===== src/rtl/ecc_ctrl_pkg.sv =====
// Shared types and defaults for the ECC host/core sequencer.
package ecc_ctrl_pkg;

  localparam int unsigned DEF_WIDTH   = 32;
  localparam int unsigned DEF_TIMEOUT = 4096;

  localparam logic MODE_PA  = 1'b0;
  localparam logic MODE_PAB = 1'b1;

  typedef enum logic [2:0] {
    ST_IDLE,
    ST_LOAD0,
    ST_LOAD1,
    ST_START,
    ST_WAIT,
    ST_OUT
  } state_t;

endpackage


===== src/rtl/ecc_shift_reg.sv =====
// Parameterized shift register: parallel load, MSB-first serial in/out.
module ecc_shift_reg #(
  parameter int unsigned WIDTH = 32
) (
  input  logic             clk,
  input  logic             rst,
  input  logic             load,
  input  logic [WIDTH-1:0] load_data,
  input  logic             shift_en,
  input  logic             serial_in,
  output logic [WIDTH-1:0] q,
  output logic             serial_out
);

  always_ff @(posedge clk or posedge rst) begin
    if (rst) begin
      q <= '0;
    end else if (load) begin
      q <= load_data;
    end else if (shift_en) begin
      q <= {q[WIDTH-2:0], serial_in};
    end
  end

  assign serial_out = q[WIDTH-1];

endmodule


===== src/rtl/ecc_ctrl.sv =====
// Sequencer between the bit-serial host interface and the parallel ECC core:
// deserializes operands, starts the core under a watchdog, serializes results.
module ecc_ctrl
  import ecc_ctrl_pkg::*;
#(
  parameter int unsigned WIDTH   = DEF_WIDTH,
  parameter int unsigned TIMEOUT = DEF_TIMEOUT
) (
  input  logic             clk,
  input  logic             rst,
  input  logic             i_p_a_valid,
  input  logic             i_pb_valid,
  input  logic             i_mode,
  input  logic             i_p,
  input  logic             i_x,
  input  logic             i_y,
  input  logic             i_a,
  input  logic             i_Pb,
  output logic             core_start,
  output logic             core_mode,
  output logic [WIDTH-1:0] core_p,
  output logic [WIDTH-1:0] core_gx,
  output logic [WIDTH-1:0] core_gy,
  output logic [WIDTH-1:0] core_k,
  input  logic             core_done,
  input  logic [WIDTH-1:0] core_rx,
  input  logic [WIDTH-1:0] core_ry,
  output logic             o_Pa_valid,
  output logic             o_x,
  output logic             o_y,
  output logic             o_Pab_valid,
  output logic             o_Pab,
  output logic             o_busy,
  output logic             o_err
);

  localparam int unsigned BC_W = $clog2(2 * WIDTH);
  localparam int unsigned OC_W = $clog2(WIDTH);
  localparam int unsigned WD_W = $clog2(TIMEOUT + 1);

  state_t state, state_nx;

  logic            pa_prev, pb_prev;
  logic            key_loaded;
  logic            mode_q;
  logic [BC_W-1:0] bit_cnt;
  logic [OC_W-1:0] out_cnt;
  logic [WD_W-1:0] wd_cnt;

  logic start_edge, go_load0, go_load1, key_err, wd_expire;
  logic cap0, cap1x, cap1y, res_load, res_shift;
  logic rx_msb, ry_msb;

  logic [3:0]       ser_unused;
  logic [WIDTH-1:0] rx_par_unused, ry_par_unused;

  always_ff @(posedge clk or posedge rst) begin
    if (rst) begin
      state <= ST_IDLE;
    end else begin
      state <= state_nx;
    end
  end

  always_comb begin
    start_edge  = 1'b0;
    go_load0    = 1'b0;
    go_load1    = 1'b0;
    key_err     = 1'b0;
    wd_expire   = 1'b0;
    cap0        = 1'b0;
    cap1x       = 1'b0;
    cap1y       = 1'b0;
    res_load    = 1'b0;
    res_shift   = 1'b0;
    o_Pa_valid  = 1'b0;
    o_Pab_valid = 1'b0;
    o_x         = 1'b0;
    o_y         = 1'b0;
    o_Pab       = 1'b0;
    o_busy      = (state != ST_IDLE);
    state_nx    = state;

    // Only the valid line chosen by i_mode can open a frame.
    if (state == ST_IDLE) begin
      if (i_mode == MODE_PAB) begin
        start_edge = i_pb_valid && !pb_prev;
      end else begin
        start_edge = i_p_a_valid && !pa_prev;
      end
    end
    go_load0  = start_edge && (i_mode == MODE_PA);
    go_load1  = start_edge && (i_mode == MODE_PAB) && key_loaded;
    key_err   = start_edge && (i_mode == MODE_PAB) && !key_loaded;
    wd_expire = (state == ST_WAIT) && !core_done && (wd_cnt == WD_W'(TIMEOUT - 1));

    cap0  = go_load0 || ((state == ST_LOAD0) && i_p_a_valid);
    cap1x = go_load1 || ((state == ST_LOAD1) && i_pb_valid && (bit_cnt < BC_W'(WIDTH)));
    cap1y = (state == ST_LOAD1) && i_pb_valid && (bit_cnt >= BC_W'(WIDTH));

    res_load  = (state == ST_WAIT) && core_done;
    res_shift = (state == ST_OUT);

    if (state == ST_OUT) begin
      o_Pa_valid  = (core_mode == MODE_PA);
      o_Pab_valid = (core_mode == MODE_PAB);
      o_x         = o_Pa_valid && rx_msb;
      o_y         = o_Pa_valid && ry_msb;
      o_Pab       = o_Pab_valid && rx_msb;
    end

    case (state)
      ST_IDLE: begin
        if (go_load0) begin
          state_nx = ST_LOAD0;
        end else if (go_load1) begin
          state_nx = ST_LOAD1;
        end
      end
      ST_LOAD0: begin
        if (!i_p_a_valid) begin
          state_nx = ST_IDLE;
        end else if (bit_cnt == BC_W'(WIDTH - 1)) begin
          state_nx = ST_START;
        end
      end
      ST_LOAD1: begin
        if (!i_pb_valid) begin
          state_nx = ST_IDLE;
        end else if (bit_cnt == BC_W'(2 * WIDTH - 1)) begin
          state_nx = ST_START;
        end
      end
      ST_START: state_nx = ST_WAIT;
      ST_WAIT: begin
        if (core_done) begin
          state_nx = ST_OUT;
        end else if (wd_expire) begin
          state_nx = ST_IDLE;
        end
      end
      ST_OUT: begin
        if (out_cnt == OC_W'(WIDTH - 1)) begin
          state_nx = ST_IDLE;
        end
      end
      default: state_nx = ST_IDLE;
    endcase
  end

  always_ff @(posedge clk or posedge rst) begin
    if (rst) begin
      pa_prev    <= 1'b0;
      pb_prev    <= 1'b0;
      key_loaded <= 1'b0;
      mode_q     <= MODE_PA;
      core_start <= 1'b0;
      core_mode  <= MODE_PA;
      o_err      <= 1'b0;
      bit_cnt    <= '0;
      out_cnt    <= '0;
      wd_cnt     <= '0;
    end else begin
      pa_prev    <= i_p_a_valid;
      pb_prev    <= i_pb_valid;
      o_err      <= key_err || wd_expire;
      core_start <= (state_nx == ST_START);

      if (start_edge) begin
        mode_q <= i_mode;
      end
      if (state_nx == ST_START) begin
        core_mode <= mode_q;
      end

      // A partial mode-0 load has already clobbered core_k.
      if (state == ST_LOAD0) begin
        if (state_nx == ST_START) begin
          key_loaded <= 1'b1;
        end else if (state_nx == ST_IDLE) begin
          key_loaded <= 1'b0;
        end
      end

      if (go_load0 || go_load1) begin
        bit_cnt <= BC_W'(1);
      end else if (((state == ST_LOAD0) || (state == ST_LOAD1)) && (state_nx == state)) begin
        bit_cnt <= bit_cnt + 1'b1;
      end else begin
        bit_cnt <= '0;
      end

      // The watchdog window includes the START cycle.
      if ((state == ST_START) || (state == ST_WAIT)) begin
        wd_cnt <= wd_cnt + 1'b1;
      end else begin
        wd_cnt <= '0;
      end

      if ((state == ST_OUT) && (state_nx == ST_OUT)) begin
        out_cnt <= out_cnt + 1'b1;
      end else begin
        out_cnt <= '0;
      end
    end
  end

  ecc_shift_reg #(.WIDTH(WIDTH)) u_p (
    .clk(clk), .rst(rst), .load(1'b0), .load_data('0),
    .shift_en(cap0), .serial_in(i_p),
    .q(core_p), .serial_out(ser_unused[0])
  );

  ecc_shift_reg #(.WIDTH(WIDTH)) u_gx (
    .clk(clk), .rst(rst), .load(1'b0), .load_data('0),
    .shift_en(cap0 || cap1x), .serial_in(cap1x ? i_Pb : i_x),
    .q(core_gx), .serial_out(ser_unused[1])
  );

  ecc_shift_reg #(.WIDTH(WIDTH)) u_gy (
    .clk(clk), .rst(rst), .load(1'b0), .load_data('0),
    .shift_en(cap0 || cap1y), .serial_in(cap1y ? i_Pb : i_y),
    .q(core_gy), .serial_out(ser_unused[2])
  );

  ecc_shift_reg #(.WIDTH(WIDTH)) u_k (
    .clk(clk), .rst(rst), .load(1'b0), .load_data('0),
    .shift_en(cap0), .serial_in(i_a),
    .q(core_k), .serial_out(ser_unused[3])
  );

  ecc_shift_reg #(.WIDTH(WIDTH)) u_rx (
    .clk(clk), .rst(rst), .load(res_load), .load_data(core_rx),
    .shift_en(res_shift), .serial_in(1'b0),
    .q(rx_par_unused), .serial_out(rx_msb)
  );

  ecc_shift_reg #(.WIDTH(WIDTH)) u_ry (
    .clk(clk), .rst(rst), .load(res_load), .load_data(core_ry),
    .shift_en(res_shift), .serial_in(1'b0),
    .q(ry_par_unused), .serial_out(ry_msb)
  );

endmodule

===== config.mk =====
export PLATFORM = asap7
export DESIGN_NAME = ecc_ctrl
export DESIGN_NICKNAME = d
export VERILOG_FILES = /design/src/rtl/ecc_ctrl_pkg.sv /design/src/rtl/ecc_shift_reg.sv /design/src/rtl/ecc_ctrl.sv
export SDC_FILE = /design/constraint.sdc
export NUM_CORES = 1
export LEC_CHECK = 0
export ABC_AREA = 0
export BUFFER_PORTS_ARGS = -buffer_cell BUFx2_ASAP7_75t_R
export CORE_ASPECT_RATIO = 2
export CORE_UTILIZATION = 57
export CORNER = BC
export CTS_CLUSTER_SIZE = 10
export DETAILED_ROUTE_END_ITERATION = 10
export PLACE_DENSITY = 0.85
export SYNTH_ARGS = -nofsm -noshare
export SYNTH_HDL_FRONTEND = slang
export SYNTH_SLANG_ARGS = --single-unit

===== constraint.sdc =====
# times in ps, capacitances in fF
create_clock -name clk -period 660 [get_ports clk]
set_input_delay 198 -clock clk [delete_from_list [all_inputs] [get_ports clk]]
set_output_delay 198 -clock clk [all_outputs]
set_load 3 [all_outputs]

-- Word level (Yosys, flattened, before mapping)
Cells that the tools add are included.
- flip-flop bits (word level): 226
- input bits: 75
- add/subtract/negate cells: 3
- order comparisons: 2
- equality and inequality tests: 12
- mux-type cells: 29
- bitwise logic cells: 2
- reductions and logical operators: 36
- operator list (cell ; count):
    two-way mux 32 bit ; 4
    two-way mux 3 bit ; 9
    logical AND 1 bit ; 18
    case mux 3 bit (6 select lines) ; 1
    adder 13 x 1 -> 13 bit (second input constant) ; 1
    == test 13 x 12 -> 1 bit (second input constant) ; 1
    two-way mux 13 bit ; 1
    two-way mux 6 bit ; 2
    two-way mux 1 bit ; 11
    == test 3 x 2 -> 1 bit (second input constant) ; 3
    == test 3 bit (second input constant) ; 3
    logical OR 1 bit ; 8
    adder 6 x 1 -> 6 bit (second input constant) ; 1
    == test 6 x 5 -> 1 bit (second input constant) ; 1
    == test 6 bit (second input constant) ; 1
    greater-or-equal comparator 6 bit (second input constant) ; 1
    zero test 3 bit ; 2
    < comparator 6 bit (second input constant) ; 1
    adder 5 x 1 -> 5 bit (second input constant) ; 1
    == test 5 bit (second input constant) ; 1
    two-way mux 5 bit ; 1
    zero test 1 bit ; 4
    nonzero test 2 bit ; 2
    == test 3 x 1 -> 1 bit (second input constant) ; 1
    4 further kinds ; 5

-- Logic depth before layout (Yosys ltp)
Gate-level depths: netlist of run 1.
- depth in word-level cells: 13
- depth in mapped cells: 9
- gate-level depth less buffers: 5

-- Modules after synthesis
From an unflattened synthesis of run 1, not the netlist that was laid out.
- cells, all modules: 1245
- area, all modules: 178.313 µm²
- by module, submodules not included (module ; times used ; cells an instance ; area each (µm²)):
    ecc_shift_reg ; 6 ; 178 ; 25.296
    ecc_ctrl ; 1 ; 177 ; 26.536

-- Least setup slack after synthesis of run 1
Ideal clock, no wire load.
- path type: flip-flop to output port
- from: register state[2]
- to: output o_Pab
- data arrival time: 189.7 ps
- path slack: 272.3 ps
- stages on the path, launching flop included: 8
- path buffers: 4
- cells stage by stage: DFFASRHQNx1 BUFx2 INVx1 AND3x1 BUFx2 BUFx2 BUFx2 AND3x1
- longest elaborated chain between the ends: 2
- ends and longest elaborated chain (element ; line ; text):
    start: declaration ; ecc_ctrl.sv:41 ; state_t state, state_nx;
    start signal: assignment ; ecc_ctrl.sv:61 ; state <= state_nx;
    == test 3 bit ; ecc_ctrl.sv:104 ; if (state == ST_OUT) begin
    two-way mux 1 bit ; ecc_ctrl.sv:104 ;
    end: declaration ; ecc_ctrl.sv:32 ; output logic o_Pab,
Every way passes these cells.

-- Worst setup path in the final report of run 1
- from: register state[0]
- to: output o_x
- longest elaborated chain between the ends: 2
- ends and longest elaborated chain (element ; line ; text):
    == test 3 bit ; ecc_ctrl.sv:104 ;
    two-way mux 1 bit ; ecc_ctrl.sv:104 ;
    end: declaration ; ecc_ctrl.sv:29 ; output logic o_x,
Every way passes these cells.

==> metrics.yaml, run 1 <==
sta:
  tightest_slew_ps: 266
  min_period_over_period_pct: 68.5
  setup_viol: 0
  hold_viol: 0
  max_freq_mhz: 2210
  drv_slew: 0
  finalClockSkew_ps: 8.00
  period_needed_ps: 452
  rsz0062_at_grt: "false"
  setup_tns_ps: 0
  slew_headroom_pct: 16.8
clock_tree:
  post-cts-setup-buffers: 0
  path_clk_slew_ps: 9
  cts.path.max_buffers: 3
  tritoncts: "built"
  cts_htree_levels: 1
  postCtsResizedCells: 0
  cts_buffers: 26
  holdBufCountCts: 0
  cts_sinks: 226
  root_buffer: "BUFx8"
  clkLatencyLatePin_ps: 72
finish:
  syn_to_final_growth_pct: 22.1
  fillCellCount: 1332
  fin_nets: 1520
  drive_above_1_share_pct: 32.2
  diodes: 0
logic_synthesis:
  synth.most_common_cell: "DFFASRHQNx1"
  synth_area_per_cell_um2: 0.147
  netlist.area_leader.share_pct: 55.7
  synthFlopType: "DFFASRHQNx1"
  yosys_warnings: 1
  synth_cell_type_count: 32
  synthCells: 1045
  yosysSeqAreaShare_pct: 55.7
  synth.top_cells.by_count: "DFFASRHQNx1 (226), INVx1 (182), OA21x2 (128)"
  synth_seq_cells: 226
  yosysTopAreaCell: "DFFASRHQNx1"
  synth_area_leaders: "DFFASRHQNx1 (56%), OA21x2 (8.5%), NAND2x1 (6.1%)"
  synthArstFlopShare_pct: 100
  synth_area_um2: 154
floorplanning:
  rows: 85
  io_pins: 212
  initial_utilization_pct: 58.0
  die_h_um: 25.2
  dieWidth_um: 13.6
  core_um2: 265
  dieArea_um2: 344
placed_design:
  place_congestion: 0.575
  numPortBuffers: 211
  dp_hpwl_um: 2190
detailed_routing:
  first_iter_violations: 324
  via_count: 10843
  drc: 0
  totalWireLength_um: 3090
  first_pass_iters: 4
  wl_per_cell_um: 1.91
  antenna_left: 0
  vias_per_cell: 6.71
power:
  p_sw_w: 0.000823
  clkPwrFrac_pct: 22.5
  swShare_pct: 33.5
  p_int_w: 0.00163
  power_w: 0.00246
  p_comb_share_pct: 41.3
  pwr-share-seq_pct: 36.1
  vdd_drop_max_mv: 3.80
  power_density_nw_per_um2: 13100
  power.leakage_nw: 97.4
global_route:
  grt-ovfl-total: 0
  grt_max_degree: 80
  grt_pass1_vias: 10134
  grt_pass1_wl_um: 4950
  track_usage_pct: 10.9
critical_path:
  critPathBufInv: 2
  critPathArrivalTime_ps: 254
  path_delay_family: "flip-flops"
  crit_path_start_kind: "flop"
  cp_max_fo: 13
  crit_path_end_kind: "primary output"
  crit_type: "reg -> out"
  slowest_delay_ps: 66
  crit_slowest_cell: "DFFASRHQNx1"
  worstPathRequired_ps: 462
  crit_chain: "INVx1, AND3x2, AND3x1, BUFx2"
job:
  maxCapViolCount: 0
outcome:
  status: "completed"
hold_path:
  hold_path_class: "reg -> reg"
[worst paths after layout]
kind	start	endpoint	slack (ps)	cells past startpoint
setup reg to reg	state[0]	u_gy.q[10]	310	5
setup / recovery	state[0]	o_x	208	4
max in group asynchronous	rst	u_k.q[23]	365	3
hold reg to reg	mode_q	mode_q	39	1
min in group asynchronous	rst	u_rx.q[13]	154	2
hold / removal	mode_q	mode_q	39	1
[worst register-to-register path, delay by kind of cell (launching register included)]
kind / cells / stage delay (ps)
AOI/OAI and AO/OA: 3 / 186
DFF: 1 / 66
buffers and inverters: 2 / 80
[layout make-up]
type	count	area, um2	share of cell area [%]
multi-input combinational	563	54.8	29.2
tie	226	9.89	5.26
timing repair buffer	219	16.2	8.62
sequential	226	85.7	45.6
clock buffer	27	8.22	4.38
clock inverter	1	0.0729	0.0388
tap	170	4.96	2.64
inverter	183	8.05	4.28
[cell usage in the layout (no fill, tap or decap), drive strengths merged, types with 36 or more instances in the layout]
cell type	n
DFFASRHQN	226
OR3	70
BUF	246
INV	184
TIEHI	226
OA211	60
NAND2	108
OA21	128
AND3	36
AO21	100
[flip-flops by register name (all words and copies together), names as in the netlist, 3 cells and up]
register,cells
bit_cnt,6
u_p.q,32
u_rx.q,32
out_cnt,5
u_gy.q,32
wd_cnt,13
u_gx.q,32
u_ry.q,32
u_k.q,32
state,3
[metrics by stage]
stage / hold WS (ps) / instance area [um2] / worst slack (ps) / std cells / util (%)
2_1_floorplan: 36.1 / 164 / 33.1 / 1270 / -
3_3_place_gp: 37.9 / 180 / 199 / 1587 / 67.7
3_5_place_dp: 37.5 / 180 / 196 / 1587 / 67.7
4_1_cts: 38.2 / 188 / 207 / 1615 / 70.8
5_1_grt: 40.5 / 188 / 197 / 1615 / 70.8
6_report: 38.6 / 188 / 208 / 1615 / 70.8
[routing by layer]
layer	up-vias	GRT usage, %	wire (um)
M1	3981	-	-
M2	5962	23.4	940
M3	779	23.0	1610
M7	-	0	0
M4	121	3.90	417
M5	0	3.33	115
M6	0	0	0
[logic make-up after synthesis]
logic type	synth area share [%]
flops	55.7
xor+xnor	0.521
simple gates	14.7
compound gates	20.4
buf+inv	8.68
other cells	0.0284
[power by group through the flow]
| stage | Clock (W) | Sequential, W | Combinational [W] |
|---|---|---|---|
| 3_3_place_gp | 0 | 0.000893 | 0.00100 |
| 5_1_grt | 0.000575 | 0.000895 | 0.00106 |
| 3_5_place_dp | 0 | 0.000896 | 0.00101 |
| 2_1_floorplan | 0 | 0.000893 | 0.000831 |
| 4_1_cts | 0.000559 | 0.000887 | 0.00102 |
| 6_report | 0.000554 | 0.000887 | 0.00102 |
(Power assumes the default switching activity.)
==> inputs of run 2 (changes only) <==
ABC_AREA = 1   (was 0)
clock period = 450 ps   (was 660 ps; I/O delays follow)
==> run 2 against run 1 <==
Compared with the run above: clock power increased by 47%; critical path type unchanged; utilization decreased by 0.20 points; synthesized cell count decreased by 1.7%; largest cell class unchanged; final cell count increased by 0.50%; die area increased by 1.4%; largest power group is now registers; synthesized area increased by 1.5%; clock-buffer cell count unchanged; routed wire length decreased by 2.4%.
==> metrics.yaml, run 2 <==
outcome:
  status: "completed"
sta:
  drv_slew: 0  # unchanged
  setup_ws_ps: 38.1  # -170 ps
  hold_viol: 0  # unchanged
  setup_viol: 0  # unchanged
  setup_tns_ps: 0  # unchanged
  finalClockSkew_ps: 7.09  # -0.910 ps
  rsz0062_at_grt: "false"
  holdWs_ps: 39.0  # +0.441 ps
  slew_headroom_pct: 11.0  # -5.8 points
  period_needed_ps: 412
  min_period_over_period_pct: 91.5
  tightest_slew_ps: 285  # +18.6 ps
  max_freq_mhz: 2430
logic_synthesis:
  synth_comb_area_leader: "compound AO/OA/AOI/OAI gates"
  synth_fa_ha_area_share_pct: 0  # unchanged
  synth_area_um2: 156  # +1.5%
  synth_seq_cells: 226  # unchanged
  yosysSeqAreaShare_pct: 54.8  # -0.85 points
  synth_compound_area_share_pct: 19.9  # -0.48 points
  synthArstFlopShare_pct: 100  # unchanged
  synth_xor_area_share_pct: 0.411  # -0.11 points
  yosys_warnings: 1  # unchanged
  yosysTopAreaCell: "DFFASRHQNx1"
  synth.most_common_cell: "DFFASRHQNx1"
  synth_area_leaders: "DFFASRHQNx1 (55%), NOR2x1 (11%), AO21x1 (6.2%)"
  synth_simple_gate_area_share_pct: 16.4  # +1.7 points
  netlist.area_leader.share_pct: 54.8  # -0.85 points
  synth.top_cells.by_count: "DFFASRHQNx1 (226), NOR2x1 (204), INVx1 (174)"
  synth_area_per_cell_um2: 0.152  # +3.3%
  synthCells: 1027  # -1.7%
  synth_cell_type_count: 33  # +3.1%
  synthFlopType: "DFFASRHQNx1"
clock_tree:
  tritoncts: "built"
  cts_sinks: 226  # unchanged
  post-cts-setup-buffers: 0  # unchanged
  holdBufCountCts: 0  # unchanged
  root_buffer: "BUFx8"
  path_clk_slew_ps: 9  # about the same
  cts.path.max_buffers: 3  # unchanged
  postCtsResizedCells: 0  # unchanged
  cts_htree_levels: 1  # unchanged
  cts_buffers: 26  # unchanged
  clkLatencyLatePin_ps: 70  # -2 ps
global_route:
  grt_max_degree: 86  # +7.5%
  grt_pass1_vias: 9729  # -4.0%
  grt-ovfl-total: 0  # unchanged
  grt_pass1_wl_um: 4860  # -1.8%
  track_usage_pct: 10.5  # -0.42 points
critical_path:
  crit_path_start_kind: "flop"
  crit_chain: "INVx2, NOR2x2, NAND2x2, NOR2x1, AND2x2, BUFx2"
  crit_type: "reg -> out"
  rr_endpoint: "u_p.q[13]"
  crit_slowest_cell: "DFFASRHQNx1"
  cp_max_fo: 17  # +4
  crit_path_end_kind: "primary output"
  critPathArrivalTime_ps: 277  # +23 ps
  worstPathRequired_ps: 315  # -147 ps
  ff2ff_setup_slack_ps: 147  # -163 ps
  slowest_delay_ps: 65  # about the same
  worst_r2r_path_depth: 7  # +2
  reg2reg_from: "state[1]"
finish:
  final_cell_mix: "DFFASRHQNx1 (226), TIEHIx1 (226), BUFx2 (211), NOR2x1 (204), INVx1 (172)"
  diodes: 0  # unchanged
  fin_nets: 1526  # +0.39%
  drive_above_1_share_pct: 26.2  # -6.0 points
  syn_to_final_growth_pct: 22.5
placed_design:
  place_congestion: 0.553  # -3.8%
  dp_hpwl_um: 2240  # +2.4%
  numPortBuffers: 211  # unchanged
  dp_slack_ps: 87.1  # -109 ps
floorplanning:
  rows: 86  # +1.2%
  core_um2: 271  # +2.1%
  initial_utilization_pct: 57.7  # -0.33 points
  dieWidth_um: 13.7  # +0.66%
  dieArea_um2: 348  # +1.4%
  die_h_um: 25.4  # +0.71%
  io_pins: 212  # unchanged
power:
  power_density_nw_per_um2: 16700  # +28%
  vdd_drop_max_mv: 4.75  # +25%
  power.leakage_nw: 83.4  # -14%
detailed_routing:
  antenna_left: 0  # unchanged
  first_iter_violations: 237  # -27%
  wl_per_cell_um: 1.86  # -2.8%
  first_pass_iters: 4  # unchanged
  drc: 0  # unchanged
  vias_per_cell: 6.37  # -5.2%
  totalWireLength_um: 3020  # -2.4%
  via_count: 10334  # -4.7%
job:
  maxCapViolCount: 0  # unchanged
hold_path:
  hold_depth: 1  # unchanged
  hp-start: "u_gx.q[0]"
  hold_path_class: "reg -> reg"
  hold_end: "u_gx.q[0]"
## run 2: cell count changes after synthesis, moves of 31 or more
cell / change
NOR2x1: +200
OA21x2: -121
NAND2x1: -84
OR3x1: -68
OA211x2: -60
OAI21x1: +60
OA22x2: +56
BUFx2: -31
## run 2: metal layers
metal  GRT usage [%]  up-vias  wire length, um
M1                 -     3847                -
M2              22.5     5683              977
M3              22.1      706             1540
M4              4.02       98              390
M5              2.86        0              103
M6                 0        0                0
M7                 0        -                0
## run 2: critical path: cells and delay by family (launching register included)
family                 cells  cell delay [ps]
AND/OR/NAND/NOR            4              103
flip-flops                 1               65
buffers and inverters      2               32
## run 2: how the worst max path moves through the flow
stage | startpoint | endpoint
6_report | state[1] | o_y
5_1_grt | state[0] | o_y
4_1_cts | state[1] | o_y
3_5_place_dp | i_mode | u_p.q[20]
3_3_place_gp | i_mode | u_p.q[13]
2_1_floorplan | rst | bit_cnt[0]
## run 2: where the power goes
part           leakage, nW  internal (W)  switching [W]
combinational         50.7      0.000554       0.000625
clock                 8.33      0.000517       0.000295
sequential            24.3      0.000992       0.000211
total                 83.4       0.00206        0.00113
## run 2: metrics by stage
stage / utilization (%) / total power [W] / area [um2] / instances
floorplan: - / 0.00217 / 166 / 1252
global placement: 67.6 / 0.00237 / 183 / 1595
detailed placement: 67.6 / 0.00239 / 183 / 1595
CTS: 70.6 / 0.00321 / 191 / 1623
global route: 70.6 / 0.00330 / 191 / 1623
finish: 70.6 / 0.00319 / 191 / 1623
## run 2: cells by family (layout without fill, tap and decap cells)
logic type	count (synthesis)	in the layout
and+or+nand+nor	278	278
DFF	226	226
AOI/OAI and AO/OA	283	283
other	1	226
buffers and inverters	235	434
xor gates and xnor gates	4	4
## run 2: final cells by class
class,count,area [um2]
clock buffer,27,8.22
clock inverter,1,0.0729
fill,1301,79.5
inverter,177,7.84
multi-input combinational,565,57.3
sequential,226,85.7
tap,172,5.02
tie,226,9.89
timing repair buffer,229,17.2
==> inputs of run 3 (changes only) <==
BUFFER_PORTS_ARGS = unset   (was -buffer_cell BUFx2_ASAP7_75t_R)
CORE_UTILIZATION = 60   (was 57)
DONT_BUFFER_PORTS = 1   (was unset)
PLACE_DENSITY = 0.81   (was 0.85)
SYNTH_HIERARCHICAL = 1   (was unset)
SYNTH_MINIMUM_KEEP_SIZE = 0   (was unset)
clock period = 430 ps   (was 450 ps; I/O delays follow)
==> run 3 against run 2 <==
Compared with the run above: synthesized area up 28%; utilization is 3.6 points lower; synthesized cell count grew 45%; clock-buffer cell count stayed put; worst setup slack better by 32 ps; non-clock buffer count fell by 214; hold slack better by 0.53 ps; sequential power hardly changed; routed wire length is 20% higher.
==> metrics.yaml, run 3 <==
sta:
  setup_viol: 0  # unchanged
  tightest_slew_ps: 218  # -67.1 ps
  setup_ws_ps: 69.8  # +31.7 ps
  drv_slew: 0  # unchanged
  holdWs_ps: 39.6  # +0.535 ps
  max_freq_mhz: 2780
  hold_viol: 0  # unchanged
  rsz0062_at_grt: "false"
  period_needed_ps: 360
  slew_headroom_pct: 31.9  # +21 points
  finalClockSkew_ps: 7.78  # +0.685 ps
  setup_tns_ps: 0  # unchanged
  min_period_over_period_pct: 83.8
global_route:
  grt_max_degree: 38  # -56%
  track_usage_pct: 10.7  # +0.22 points
  grt_pass1_wl_um: 5920  # +22%
  grt_pass1_vias: 11848  # +22%
  grt-ovfl-total: 0  # unchanged
clock_tree:
  post-cts-setup-buffers: 0  # unchanged
  cts_buffers: 26  # unchanged
  root_buffer: "BUFx8"
  cts_sinks: 226  # unchanged
  clkLatencyLatePin_ps: 72  # +2 ps
  holdBufCountCts: 0  # unchanged
  cts_htree_levels: 1  # unchanged
  path_clk_slew_ps: 9  # about the same
  cts.path.max_buffers: 3  # unchanged
  postCtsResizedCells: 0  # unchanged
  tritoncts: "built"
critical_path:
  cp_max_fo: 9  # -8
  critPathArrivalTime_ps: 231  # -46 ps
  crit_path_end_kind: "primary output"
  crit_type: "reg -> out"
  worst_r2r_path_depth: 7  # unchanged
  rr_endpoint: "u_ry/q[2]"
  reg2reg_from: "state[0]"
  crit_path_start_kind: "flop"
  worstPathRequired_ps: 301  # -14 ps
  ff2ff_setup_slack_ps: 109  # -38 ps
floorplanning:
  rows: 95  # +10%
  initial_utilization_pct: 60.6  # +2.9 points
  dieWidth_um: 14.9  # +8.7%
  dieArea_um2: 414  # +19%
  core_um2: 330  # +22%
  die_h_um: 27.8  # +9.4%
  io_pins: 212  # unchanged
finish:
  fillCellCount: 1746  # +34%
  drive_above_1_share_pct: 5.98  # -20 points
  ff_latch_area_um2: 85.7  # unchanged
  syn_to_final_growth_pct: 10.6
  fin_nets: 1863  # +22%
  multi_input_comb_area_um2: 93.3  # +63%
  design_area_um2: 221  # +15%
  diodes: 0  # unchanged
  final_cell_mix: "INVx1 (227), NAND2x1 (227), DFFASRHQNx1 (226), TIEHIx1 (226), NOR2x1 (216)"
logic_synthesis:
  yosys_warnings: 38  # +37
  synth_area_per_cell_um2: 0.134  # -12%
  synth_area_um2: 200  # +28%
  synthCells: 1485  # +45%
hold_path:
  hold_depth: 1  # unchanged
  hold_path_class: "reg -> reg"
  hp-start: "wd_cnt[11]"
  hold_end: "wd_cnt[11]"
detailed_routing:
  wl_m4_um: 412  # +5.6%
  wl_m2_um: 1140  # +17%
  first_pass_iters: 4  # unchanged
  totalWireLength_um: 3620  # +20%
  wl_per_cell_um: 1.83  # -1.4%
  vias_per_cell: 6.18  # -2.9%
  first_iter_violations: 281  # +19%
  antenna_left: 0  # unchanged
  via_count: 12232  # +18%
  routed-wl-m3_um: 1940  # +26%
  drc: 0  # unchanged
outcome:
  status: "completed"
placed_design:
  placed_cell_area_um2: 213  # +16%
  dp_slack_ps: 85.2  # -1.86 ps
  dp_hpwl_um: 2660  # +18%
  numPortBuffers: 0  # -100%
  place_congestion: 0.562  # +1.6%
power:
  swShare_pct: 40.6  # +5.2 points
  p_sw_w: 0.00134  # +18%
  power_w: 0.00330  # +3.2%
  pwr-share-seq_pct: 35.8  # -1.9 points
  clkPwrFrac_pct: 26.1  # +0.7 points
  p_int_w: 0.00196  # -5.1%
  power_density_nw_per_um2: 14900  # -11%
  p_comb_share_pct: 38.1  # +1.2 points
  power.leakage_nw: 96.0  # +15%
  vdd_drop_max_mv: 3.73  # -21%
job:
  maxCapViolCount: 0  # unchanged
==> run 3: cell type report <==
cell class,count,share of cell area [%]
clock buffer,27,3.72
clock inverter,1,0.0330
inverter,244,4.95
multi-input combinational,915,42.2
sequential,226,38.8
tap,190,2.51
tie,360,7.13
timing repair buffer,15,0.621
==> run 3: worst max path at each step <==
| stage | from | endpoint | slack [ps] | cells past startpoint |
|---|---|---|---|---|
| after global placement | i_p_a_valid | u_gx/q[17] | 89 | 10 |
| after CTS | state[0] | o_Pab | 69 | 3 |
| after detailed placement | i_p_a_valid | u_gx/q[17] | 85 | 10 |
| after floorplan | i_p_a_valid | u_gx/q[29] | 124 | 11 |
| final | state[0] | o_Pab | 70 | 3 |
| after global routing | state[0] | o_Pab | 62 | 3 |
==> run 3: stage by stage <==
stage	utilization, %	instances
floorplan	-	1837
global placement	64.5	1950
detailed placement	64.5	1950
CTS	67.0	1978
global route	67.0	1978
finish	67.0	1978
==> run 3: layer usage <==
metal / global-route usage [%] / vias up / share of wire (%)
M3: 23.6 / 617 / 54
M6: 0 / 0 / 0
M5: 2.60 / 0 / 3.5
M4: 4.66 / 121 / 11
M2: 21.3 / 6694 / 32
M7: 0 / - / 0
M1: - / 4800 / -
==> run 3: power groups by stage <==
stage / Sequential, W / Clock [W] / Combinational [W]
CTS: 0.00118 / 0.000868 / 0.00126
finish: 0.00118 / 0.000860 / 0.00125
global placement: 0.00119 / 0 / 0.00124
floorplan: 0.00117 / 0 / 0.00121
detailed placement: 0.00119 / 0 / 0.00125
global route: 0.00119 / 0.000893 / 0.00132
==> run 3: worst max-delay path: stages (launching register included) <==
cell and delay (ps):
DFFASRHQNx1 68, INVx3 17, AND3x2 37, AND3x1 34
